### config.mk
export PLATFORM = asap7
export DESIGN_NAME = dac_sample_fifo
export DESIGN_NICKNAME = d
export VERILOG_FILES = /design/src/rtl/dac_sample_fifo.sv
export SDC_FILE = /design/constraint.sdc
export NUM_CORES = 1
export LEC_CHECK = 0
export ABC_AREA = 1
export BUFFER_PORTS_ARGS = -buffer_cell BUFx2_ASAP7_75t_R
export CORE_ASPECT_RATIO = 0.75
export CORE_MARGIN = 1
export CORE_UTILIZATION = 45
export CORNER = WC
export DETAILED_ROUTE_END_ITERATION = 10
export PLACE_DENSITY = 0.66
export SETUP_SLACK_MARGIN = 2.0
export SYNTH_ARGS = -nofsm -noshare
export SYNTH_HDL_FRONTEND = slang
export SYNTH_SLANG_ARGS = --single-unit
### constraint.sdc
# times in ps, capacitances in fF
create_clock -name clk -period 880 [get_ports clk]
set_input_delay 132 -clock clk [delete_from_list [all_inputs] [get_ports clk]]
set_output_delay 132 -clock clk [all_outputs]
set_load 5 [all_outputs]
### src/rtl/dac_sample_fifo.sv
// -----------------------------------------------------------------------------
// dac_sample_fifo
//
// Purpose:
//    Decouples the sample-producing core from a parallel DAC. Samples are
//    written into a small circular buffer at core rate and drained one per
//    DAC update tick. Ticks come from a clk divider (one tick every DIV
//    cycles while enabled). Each pop loads the DAC code register and raises
//    a one-cycle strobe after it. An empty buffer at tick time is recorded
//    as an underflow, and the DAC code is held.
//
// Parameters:
//    WIDTH  sample width in bits
//    DEPTH  number of buffer entries (power of two, >= 2)
//    DIV    clk cycles per DAC update tick (>= 1)
//
// Ports:
//    clk           single clock shared with the core
//    reset         asynchronous active-high reset
//    enable        high = tick generation and draining active
//    in_data       sample from the core
//    in_valid      in_data is valid this cycle
//    in_ready      buffer can accept a sample this cycle
//    dac_d         registered code driven to the DAC D input
//    dac_strobe    one-cycle pulse in the cycle after dac_d was loaded
//    level         current buffer occupancy (0..DEPTH)
//    underflow     sticky flag: a tick found the buffer empty
//    underrun_cnt  saturating count of empty ticks
//    clear_err     synchronous clear of underflow and underrun_cnt
// -----------------------------------------------------------------------------
module dac_sample_fifo #(
   parameter int WIDTH = 10,
   parameter int DEPTH = 8,
   parameter int DIV   = 4
) (
   input  logic                     clk,
   input  logic                     reset,
   input  logic                     enable,
   input  logic [WIDTH-1:0]         in_data,
   input  logic                     in_valid,
   output logic                     in_ready,
   output logic [WIDTH-1:0]         dac_d,
   output logic                     dac_strobe,
   output logic [$clog2(DEPTH):0]   level,
   output logic                     underflow,
   output logic [7:0]               underrun_cnt,
   input  logic                     clear_err
);

   // ------------------------------------------------------------------
   // Derived widths and constants
   // ------------------------------------------------------------------
   localparam int AW = $clog2(DEPTH);
   localparam int LW = AW + 1;
   localparam int TW = (DIV > 1) ? $clog2(DIV) : 1;

   localparam logic [AW-1:0] PTR_LAST  = AW'(DEPTH - 1);
   localparam logic [LW-1:0] LVL_FULL  = LW'(DEPTH);
   localparam logic [TW-1:0] TCNT_LAST = TW'(DIV - 1);

   // ------------------------------------------------------------------
   // State
   // ------------------------------------------------------------------
   logic [WIDTH-1:0] mem_q [DEPTH];

   logic [AW-1:0]    wr_ptr_q,    wr_ptr_d;
   logic [AW-1:0]    rd_ptr_q,    rd_ptr_d;
   logic [LW-1:0]    level_q,     level_d;
   logic [TW-1:0]    tcnt_q,      tcnt_d;
   logic [WIDTH-1:0] dac_d_q;
   logic             strobe_q,    strobe_d;
   logic             underflow_q, underflow_d;
   logic [7:0]       urun_cnt_q,  urun_cnt_d;

   // ------------------------------------------------------------------
   // Handshake and event decode
   // ------------------------------------------------------------------
   logic full;
   logic empty;
   logic tick;
   logic push;
   logic pop;
   logic empty_tick;

   // Full/empty are taken from the registered level only: a pop in the
   // same cycle does not open a slot for a push (no bypass), and a push in
   // the same cycle does not rescue an empty tick.
   assign full       = (level_q == LVL_FULL);
   assign empty      = (level_q == '0);
   assign tick       = enable && (tcnt_q == TCNT_LAST);
   assign push       = in_valid && !full;
   assign pop        = tick && !empty;
   assign empty_tick = tick && empty;

   assign in_ready   = !full;

   // ------------------------------------------------------------------
   // Next-state logic
   // ------------------------------------------------------------------
   always_comb begin
      wr_ptr_d    = wr_ptr_q;
      rd_ptr_d    = rd_ptr_q;
      level_d     = level_q;
      tcnt_d      = tcnt_q;
      strobe_d    = pop;
      underflow_d = underflow_q;
      urun_cnt_d  = urun_cnt_q;

      // Explicit wrap keeps the pointer arithmetic obvious even though the
      // power-of-two depth would wrap naturally.
      if (push) begin
         wr_ptr_d = (wr_ptr_q == PTR_LAST) ? '0 : wr_ptr_q + AW'(1);
      end
      if (pop) begin
         rd_ptr_d = (rd_ptr_q == PTR_LAST) ? '0 : rd_ptr_q + AW'(1);
      end

      unique case ({push, pop})
         2'b10:   level_d = level_q + LW'(1);
         2'b01:   level_d = level_q - LW'(1);
         default: level_d = level_q;
      endcase

      // Divider parks at 0 while disabled so the first tick after enable
      // (or after reset) lands exactly DIV cycles later.
      if (!enable) begin
         tcnt_d = '0;
      end else if (tcnt_q == TCNT_LAST) begin
         tcnt_d = '0;
      end else begin
         tcnt_d = tcnt_q + TW'(1);
      end

      // A new empty tick wins over clear_err: the clear wipes the old
      // history and this tick becomes the first recorded underrun.
      if (empty_tick) begin
         underflow_d = 1'b1;
         if (clear_err) begin
            urun_cnt_d = 8'd1;
         end else if (urun_cnt_q != 8'hFF) begin
            urun_cnt_d = urun_cnt_q + 8'd1;
         end
      end else if (clear_err) begin
         underflow_d = 1'b0;
         urun_cnt_d  = 8'd0;
      end
   end

   // ------------------------------------------------------------------
   // Sample storage: no reset, so it maps onto block/distributed RAM.
   // Contents are made irrelevant on reset by clearing the pointers.
   // ------------------------------------------------------------------
   always_ff @(posedge clk) begin
      if (push) begin
         mem_q[wr_ptr_q] <= in_data;
      end
   end

   // ------------------------------------------------------------------
   // DAC code register: the registered RAM read port. It only changes on
   // a pop, so the DAC sees a stable code between updates.
   // ------------------------------------------------------------------
   always_ff @(posedge clk or posedge reset) begin
      if (reset) begin
         dac_d_q <= '0;
      end else if (pop) begin
         dac_d_q <= mem_q[rd_ptr_q];
      end
   end

   // ------------------------------------------------------------------
   // Control state registers
   // ------------------------------------------------------------------
   always_ff @(posedge clk or posedge reset) begin
      if (reset) begin
         wr_ptr_q    <= '0;
         rd_ptr_q    <= '0;
         level_q     <= '0;
         tcnt_q      <= '0;
         strobe_q    <= 1'b0;
         underflow_q <= 1'b0;
         urun_cnt_q  <= 8'd0;
      end else begin
         wr_ptr_q    <= wr_ptr_d;
         rd_ptr_q    <= rd_ptr_d;
         level_q     <= level_d;
         tcnt_q      <= tcnt_d;
         strobe_q    <= strobe_d;
         underflow_q <= underflow_d;
         urun_cnt_q  <= urun_cnt_d;
      end
   end

   // ------------------------------------------------------------------
   // Outputs
   // ------------------------------------------------------------------
   assign dac_d        = dac_d_q;
   assign dac_strobe   = strobe_q;
   assign level        = level_q;
   assign underflow    = underflow_q;
   assign underrun_cnt = urun_cnt_q;

endmodule

======== Word level (Yosys, flattened, before mapping) ========
Memory sizes are Yosys's and may differ from the RTL's. A register that Yosys moved wholly into a read port is not among the register bits.
Index checks and enable logic that the tools add are counted.
cells by class
  equal/unequal tests ..................... 7
  $add $sub $neg .......................... 6
  reduce and logical (&&, ||, !) cells .... 11
  mux-type cells .......................... 13
operators by type and width
  kind                                               count
  2-to-1 mux 8 bit                                   4
  adder 8 x 1 -> 8 bit (second input constant)       1
  inequality test 8 bit (second input constant)      1
  one-hot mux 4 bit (2 select lines)                 1
  adder 3 x 1 -> 3 bit (second input constant)       2
  == test 3 bit (second input constant)              2
  2-to-1 mux 3 bit                                   2
  nonzero test 2 bit                                 3
  adder 4 x 1 -> 4 bit (second input constant)       1
  == test 2 bit (second input constant)              2
  == test 4 bit (second input constant)              1
  logical AND 1 bit                                  4
  zero test 4 bit                                    1
  2-to-1 mux 1 bit                                   4
  2-to-1 mux 2 bit                                   2
  subtractor 4 x 1 -> 4 bit (second input constant)  1
  adder 2 x 1 -> 2 bit (second input constant)       1
  == test 2 x 1 -> 1 bit (second input constant)     1
  zero test 1 bit                                    2
  AND reduction 2 bit                                1
word-level totals
  input port bits ......................... 15
  RAM bits ................................ 80
  memories kept ........................... 1
  word-level logic and storage cells ...... 45
  register bits after elaboration ......... 22
memories
  memory  depth  width  rd ports  clocked after Yosys merged registers in  wr ports  line  source
  mem_q   8      10     1         1                                        1         64    logic [WIDTH-1:0] mem_q [DEPTH];

======== Depth between registers and ports, before layout ========
Gate-level depths: netlist of run 1.
  word-level depth ........................ 5
  gate-level depth with buffers ........... 12
  mapped depth without buffers ............ 11

======== Least setup slack after synthesis of run 1 ========
OpenSTA, ideal clock, no wires.
  path kind ............................... register to register
  start ................................... register level_q[0] (netlist: level[0])
  end ..................................... register level_q[2] (netlist: level[2])
  path slack .............................. 382.6 ps
  data arrival time ....................... 463.1 ps
  cell stages (with the launch flop) ...... 12
  required time ........................... 845.7 ps
  buffers on the path ..................... 1
  cells stage by stage .................... DFFASRHQNx1 NAND2x2 NOR2x2 NAND2x2 NAND2x2 BUFx6f NAND2x1 INVx1 FAx1 AND2x2 NOR2x1 XOR2x2
between the ends
  longest elaborated chain between the ends .. 5
  elaborated cells between the ends (all ways) .. 12
  those cells by class .................... add/sub (2); eq/ne (3); mux (1); reduce/logical (6)
RTL lines
  element                                                                          line  source
  start: declaration                                                               68    logic [LW-1:0] level_q, level_d;
  start signal: assignment                                                         186   level_q <= level_d;
  == test 4 bit *                                                                  88    assign full = (level_q == LVL_FULL);
  zero test 1 bit *                                                                n/a
  net in_ready                                                                     41    output logic in_ready,
  logical AND 1 bit *                                                              91    assign push = in_valid && !full;
  == test 2 x 1 -> 1 bit / == test 2 bit (equally long branches)                   118   unique case ({push, pop})
  one-hot mux 4 bit (2 select lines) / nonzero test 2 bit (equally long branches)  n/a
The timed path passes the listed nets; every way through them passes the cells marked *.
A chain may end at the register's enable or synchronous reset.

======== Worst setup path in the final report of run 1 ========
  start ................................... register tcnt_q[0]
  end ..................................... register level_q[2] (netlist: level[2])
between the ends
  longest elaborated chain between the ends .. 5
  elaborated cells between the ends (all ways) .. 7
  those cells by class .................... eq/ne (3); mux (1); reduce/logical (3)
RTL lines
  element                                                                          line  source
  start: declaration                                                               69    logic [TW-1:0] tcnt_q, tcnt_d;
  start signal: assignment                                                         187   tcnt_q <= tcnt_d;
  == test 2 bit *                                                                  90    assign tick = enable && (tcnt_q == TCNT_LAST);
  logical AND 1 bit *                                                              90
  logical AND 1 bit *                                                              92    assign pop = tick && !empty;
  == test 2 x 1 -> 1 bit / == test 2 bit (equally long branches)                   118
  one-hot mux 4 bit (2 select lines) / nonzero test 2 bit (equally long branches)  n/a
Every way passes the cells marked *; elsewhere a longest branch is shown, timed or not.

==> flow_summary.json, run 1 <==
{
  "post-route-cell-area_um2": 81.0,
  "critical_path.startpoint_type": "flop",
  "area_share_of_fa_ha_maj_cells_after_synthesis_pct": 0.269,
  "capturing_element_type_of_the_critical_path": "flop",
  "highest-signal-layer": "M5",
  "rows": 41,
  "num_vias": 4878,
  "r2r_start": "tcnt_q[0]$_DFF_PP0_",
  "placement.cell_area_um2": 79.5,
  "post_drt_via_cell_ratio": 7.05,
  "worst_setup_hold_path_clk_slew_ps": 44,
  "finalSetupViolations": 0,
  "synth_cells": 550,
  "die_area_um2": 225,
  "gr-usage-all-layers_pct": 7.58,
  "route.layer.m2.wl_um": 585,
  "post_synth_instance_area_um2": 75.7,
  "pre_cts_ws_ps": 259,
  "yosys_warnings": 1,
  "regToRegEndpoint": "level[2]$_DFFE_PP0P_",
  "cts_buffer_depth": 2,
  "worst_slack_ps": 280,
  "vdd_ir_drop_max_v": 0.00215,
  "worst_path_max_delay_cell": "NOR2x2",
  "clock_latency_ps": 99,
  "criticalPathCategory": "flop to flop",
  "powerDensity_nw_per_um2": 6910,
  "remaining_drcs": 0,
  "port-buffer-count": 39,
  "cts_tree": "built",
  "cp_data_arrival_time_ps": 671,
  "critPathMostFrequentCell": "INVx1",
  "cts-hold-fix-buffers": 0,
  "regToRegSetupSlack_ps": 280,
  "total_power_mw": 0.560,
  "io_pins": 40,
  "clock-root-buffer": "BUFx4",
  "gp_routability_congestion": 0.550,
  "final.period_utilization_pct": 68.2,
  "critPathTopFamily": "simple AND/OR/NAND/NOR gates",
  "ys_ff_latch": 112,
  "setup.worst_path.end": "level[2]$_DFFE_PP0P_",
  "synthXorXnorAreaFrac_pct": 1.91,
  "die_y_um": 13.2,
  "final-max-slew-violation-count": 0,
  "routed_wl_um": 1370,
  "m3WireLength_um": 634,
  "starting_utilization_of_the_core_area_pct": 45.9,
  "final.setup_skew_ps": 7.13,
  "drt-wirelength-per-cell_um": 1.97,
  "syn_to_final_growth_pct": 6.95,
  "die_w_um": 17.0,
  "drt_first_pass_iters": 3,
  "critical_path.max_fanout": 24,
  "routed-wl-m4_um": 117,
  "relative_max_transition_margin_pct": 25.1,
  "clock-sinks": 112,
  "finish.net_count": 622,
  "power.static_leakage_nw": 815,
  "worst-slew-pin-transition_ps": 240,
  "worst-path-stages": 11,
  "crit_chain": "OR2x2, NOR2x1, INVx1, NOR2x2, NAND2x1, INVx1, FAx1, INVx1, OA21x2, NOR2x1, XOR2x2",
  "synth_comb_area_leader": "compound AO/OA/AOI/OAI gates",
  "cts.repair.resized": 0,
  "yosysSeqAreaShare_pct": 46.8,
  "drive_gt1_share_pct": 22.6,
  "rsz0062_at_grt": "no",
  "antenna_cells_inserted": 0,
  "synth_area_per_cell_um2": 0.138,
  "postCtsSetupBuffers": 0,
  "detail_route.iter0.violations": 85,
  "maximum_number_of_pins_on_one_net_before_global_route_repair": 43,
  "floorplan.core_area_um2": 165,
  "timing.final.crit_period_ps": 600,
  "grt_pass1_wl_um": 2180,
  "dp.final_hpwl_um": 896,
  "synth.distinct_cells": 29,
  "run_status": "finished, final reports clean",
  "postRouteAntennaNets": 0,
  "max_cap_violations": 0,
  "whs_ps": 55.1,
  "async_flop_share_pct": 28.6,
  "totalNegativeSetupSlack_ps": 0,
  "finalHoldViolCount": 0,
  "yosys.area_share.simple_pct": 18.8,
  "synth_top_flop_cell": "DFFHQNx1",
  "critical_path_required_ps": 952,
  "cp_num_buf_inv": 3,
  "fmax_ghz": 1.67,
  "critical_path.startpoint": "tcnt_q[0]$_DFF_PP0_",
  "via_count_of_the_first_global_routing_pass": 4435,
  "min_path_type": "input pin to flop",
  "cts_made_buffers": 9,
  "grt.overflow.total": 0,
  "synth_compound_gate_area_share_pct": 25.1,
  "htree_levels": 3,
  "rr_worst_depth": 11,
  "cpPeakStageDelay_ps": 111
}
==> power breakdown <==
| group | switching, mW | internal, mW |
|---|---|---|
| logic | 0.128 | 0.129 |
| registers | 0.0379 | 0.207 |
| clock network | 0.0357 | 0.0210 |
==> routing by layer <==
layer,up-vias,global-route usage [%]
M5,0,1.65
M1,1886,-
M7,-,0
M4,34,2.68
M2,2740,18.6
M3,218,14.4
M6,0,0
==> cell type report <==
type / instances / area (um^2)
Fill cell: 864 / 84.0
Sequential cell: 112 / 35.5
Multi-Input combinational cell: 361 / 34.9
Timing Repair Buffer: 47 / 3.43
Tap cell: 82 / 2.39
Inverter: 43 / 2.00
Tie cell: 32 / 1.40
Clock buffer: 14 / 1.39
Clock inverter: 1 / 0.0729
==> flip-flops by register name, summed over array words and instances (netlist names) <==
signal and count:
mem_q 80, dac_strobe 1, tcnt_q 2, level 4, wr_ptr_q 3, dac_d 10, rd_ptr_q 3, underflow 1
underrun_cnt 8
==> cell usage in the layout, fill, tap and decap left out, types with 2 or more instances in the layout <==
master	synthesis	routed
OR3x1	7	7
BUFx4	1	9
NOR2x2	3	3
XOR2x2	8	8
OA21x2	43	43
AND2x2	8	8
BUFx2	18	49
BUFx4f	0	2
NAND3x1	3	3
INVx1	39	37
AND2x4	3	3
NOR2x1	53	53
AO21x1	125	125
OAI22x1	10	10
DFFASRHQNx1	32	32
OAI21x1	19	19
INVx2	3	5
NAND2x1	58	58
DFFHQNx1	80	80
TIEHIx1	1	32
AND3x1	14	14
NAND2x2	3	3
==> cells in the mapped netlist, types with 3 or more instances <==
| cell type | n | area [um^2] |
|---|---|---|
| NOR2x1 | 53 | 4.64 |
| NAND2x2 | 3 | 0.437 |
| XOR2x2 | 8 | 1.28 |
| DFFHQNx1 | 80 | 23.3 |
| AND2x4 | 3 | 0.437 |
| BUFx2 | 18 | 1.31 |
| NAND3x1 | 3 | 0.481 |
| AO21x1 | 125 | 10.9 |
| NOR2x2 | 3 | 0.437 |
| AND3x1 | 14 | 1.22 |
| INVx2 | 3 | 0.175 |
| OAI22x1 | 10 | 1.46 |
| BUFx12f | 3 | 0.787 |
| BUFx3 | 7 | 0.612 |
| BUFx6f | 4 | 0.583 |
| OAI21x1 | 19 | 2.22 |
| OA21x2 | 43 | 4.39 |
| OR3x1 | 7 | 0.612 |
| AND2x2 | 8 | 0.700 |
| INVx1 | 39 | 1.71 |
| DFFASRHQNx1 | 32 | 12.1 |
| NAND2x1 | 58 | 5.07 |
==> per-stage QoR <==
stage	util, %	std cells
2_1_floorplan	-	581
3_3_place_gp	48.2	677
3_5_place_dp	48.2	677
4_1_cts	49.1	692
5_1_grt	49.1	692
6_report	49.1	692
==> how the worst min path moves through the flow <==
stage	start	slack, ps	cells past startpoint	end
CTS	enable	52	2	tcnt_q[1]$_DFF_PP0_
floorplan	underrun_cnt[5]$_DFFE_PP0P_	79	1	underrun_cnt[5]$_DFFE_PP0P_
detailed placement	underrun_cnt[6]$_DFFE_PP0P_	83	1	underrun_cnt[6]$_DFFE_PP0P_
finish	enable	55	2	tcnt_q[1]$_DFF_PP0_
global placement	underrun_cnt[5]$_DFFE_PP0P_	82	1	underrun_cnt[5]$_DFFE_PP0P_
global route	enable	47	2	tcnt_q[1]$_DFF_PP0_
==> logic make-up after synthesis <==
logic type	after synthesis
fa+ha+maj	1
flops	112
compound gates	197
simple gates	154
other cells	1
buf+inv	76
xor+xnor	9
Note: power is estimated with default switching activity, not from simulation.
==> run 2: changes to the inputs <==
PLACE_DENSITY = 0.69   (was 0.66)
clock period = 496 ps   (was 880 ps; I/O delays follow)
==> flow_summary.json, run 2 (synthesized netlist as in run 1, its figures left out) <==
{
  "run_status": "finished, final reports clean",
  "detail_route.iter0.violations": 107,
  "powerDensity_nw_per_um2": 12500,
  "gr-usage-all-layers_pct": 7.55,
  "final.period_utilization_pct": 95.6,
  "mostFrequentLayoutCells": "AO21x1, DFFHQNx1, NAND2x1",
  "largest_register_ff_count": 80,
  "clock-sinks": 112,
  "gp_routability_congestion": 0.548,
  "p_comb_share_pct": 44.8,
  "power_switching_mw": 0.369,
  "cpPeakStageDelay_ps": 119,
  "criticalPathCategory": "flop to flop",
  "vdd_ir_drop_max_v": 0.00326,
  "worst_setup_hold_path_clk_slew_ps": 50,
  "rr_worst_depth": 9,
  "drt-wirelength-per-cell_um": 1.93,
  "finish.net_count": 627,
  "antenna_cells_inserted": 0,
  "r2r_start": "level[1]$_DFFE_PP0P_",
  "fraction_of_power_spent_switching_nets_pct": 35.7,
  "capturing_element_type_of_the_critical_path": "flop",
  "rsz0062_at_grt": "no",
  "die_w_um": 17.0,
  "regToRegSetupSlack_ps": 22,
  "floorplan.core_area_um2": 165,
  "drive_gt1_share_pct": 23.5,
  "hold-path-endpoint": "underrun_cnt[7]$_DFFE_PP0P_",
  "clock_latency_ps": 103,
  "rows": 41,
  "cp_data_arrival_time_ps": 556,
  "critical_path.max_fanout": 20,
  "final.setup_skew_ps": 8.41,
  "cts_buffer_depth": 2,
  "io_pins": 40,
  "grt.overflow.total": 0,
  "cts_tree": "built",
  "die_area_um2": 225,
  "postRouteAntennaNets": 0,
  "share_seq_of_total_power_pct": 42.0,
  "internal_power_consumption_mw": 0.664,
  "clock-root-buffer": "BUFx4",
  "critical_path.startpoint_type": "flop",
  "final-max-slew-violation-count": 0,
  "relative_max_transition_margin_pct": 20.7,
  "fmax_ghz": 2.11,
  "die_y_um": 13.2,
  "crit_chain": "NAND2x2, NOR2x2, NAND2x2, NAND2x2, BUFx2, OR3x1, BUFx3, NAND2x1, OA21x2",
  "pwr-share-clk_pct": 13.2,
  "worst_path_max_delay_cell": "DFFASRHQNx1",
  "maximum_number_of_pins_on_one_net_before_global_route_repair": 41,
  "drt_first_pass_iters": 4,
  "regToRegEndpoint": "mem_q[5][9]$_DFFE_PP_",
  "port-buffer-count": 39,
  "post_drt_via_cell_ratio": 6.89,
  "syn_to_final_growth_pct": 8.87,
  "finalSetupViolations": 0,
  "min_path_type": "input pin to flop",
  "critPathMostFrequentCell": "NAND2x2",
  "finalHoldViolCount": 0,
  "whs_ps": 10.3,
  "num_vias": 4806,
  "power.static_leakage_nw": 850,
  "routed_wl_um": 1350,
  "largest_register": "mem_q",
  "holdPathStages": 3,
  "timing.final.crit_period_ps": 474,
  "layout_commonest_cell": "AO21x1",
  "grt_pass1_wl_um": 2190,
  "starting_utilization_of_the_core_area_pct": 45.9,
  "dp.final_hpwl_um": 910,
  "critical_path_required_ps": 577,
  "cts_made_buffers": 9,
  "via_count_of_the_first_global_routing_pass": 4399,
  "remaining_drcs": 0,
  "max_cap_violations": 0,
  "worst-slew-pin-transition_ps": 254,
  "worst_hold_startpoint": "clear_err",
  "totalNegativeSetupSlack_ps": 0,
  "htree_levels": 3
}
-- run 2: critical path, delay by kind of cell (launching register included) --
kind	cells	cell delay [ps]
and+or+nand+nor	6	190
buffers and inverters	2	101
DFF	1	119
AOI/OAI and AO/OA	1	35
-- run 2: timing repair --
item	CTS	global route
hold buffers	1	0
gates resized for setup	0	1
setup buffers	0	1
endpoints found under the setup margin	0	16
endpoints found under the hold margin	2	0
-- run 2: routing by layer --
metal / global-route usage, % / vias to the layer above / wire (um)
M3: 13.4 / 243 / 593
M5: 1.63 / 0 / 29
M4: 2.77 / 39 / 123
M1: - / 1897 / -
M2: 19.5 / 2627 / 602
M6: 0 / 0 / 0
M7: 0 / - / 0
-- run 2: power groups by stage --
stage | registers [mW] | clock network [mW] | logic (mW)
final | 0.434 | 0.137 | 0.463
after global routing | 0.441 | 0.145 | 0.485
after CTS | 0.435 | 0.139 | 0.462
after detailed placement | 0.444 | 0 | 0.460
after global placement | 0.443 | 0 | 0.456
after floorplan | 0.437 | 0 | 0.415
-- run 2: how the worst max path moves through the flow --
stage / startpoint / to / cells past startpoint
after floorplan: level[0]$_DFFE_PP0P_ / level[2]$_DFFE_PP0P_ / 11
after global placement: level[0]$_DFFE_PP0P_ / mem_q[4][7]$_DFFE_PP_ / 9
after detailed placement: level[0]$_DFFE_PP0P_ / mem_q[4][7]$_DFFE_PP_ / 9
after CTS: level[0]$_DFFE_PP0P_ / mem_q[4][7]$_DFFE_PP_ / 9
after global routing: level[1]$_DFFE_PP0P_ / mem_q[5][2]$_DFFE_PP_ / 9
final: level[1]$_DFFE_PP0P_ / mem_q[5][9]$_DFFE_PP_ / 9
-- run 2: area by class of cell --
class	count	area, um^2
Clock inverter	5	0.525
Inverter	43	2.00
Timing Repair Buffer	52	3.97
Tie cell	32	1.40
Clock buffer	11	1.79
Sequential cell	112	35.5
Fill cell	855	82.5
Multi-Input combinational cell	361	34.9
Tap cell	82	2.39
-- run 2: metrics by stage --
step | instance area (um^2) | std cells | power, mW | setup WS, ps | utilization, %
after floorplan | 77.2 | 581 | 0.853 | 7.55 | -
after global placement | 80.0 | 680 | 0.899 | 30.4 | 48.5
after detailed placement | 80.0 | 680 | 0.904 | 21.8 | 48.5
after CTS | 82.3 | 697 | 1.04 | 12.0 | 49.9
after global routing | 82.5 | 698 | 1.07 | 4.66 | 50.0
final | 82.5 | 698 | 1.03 | 21.8 | 50.0
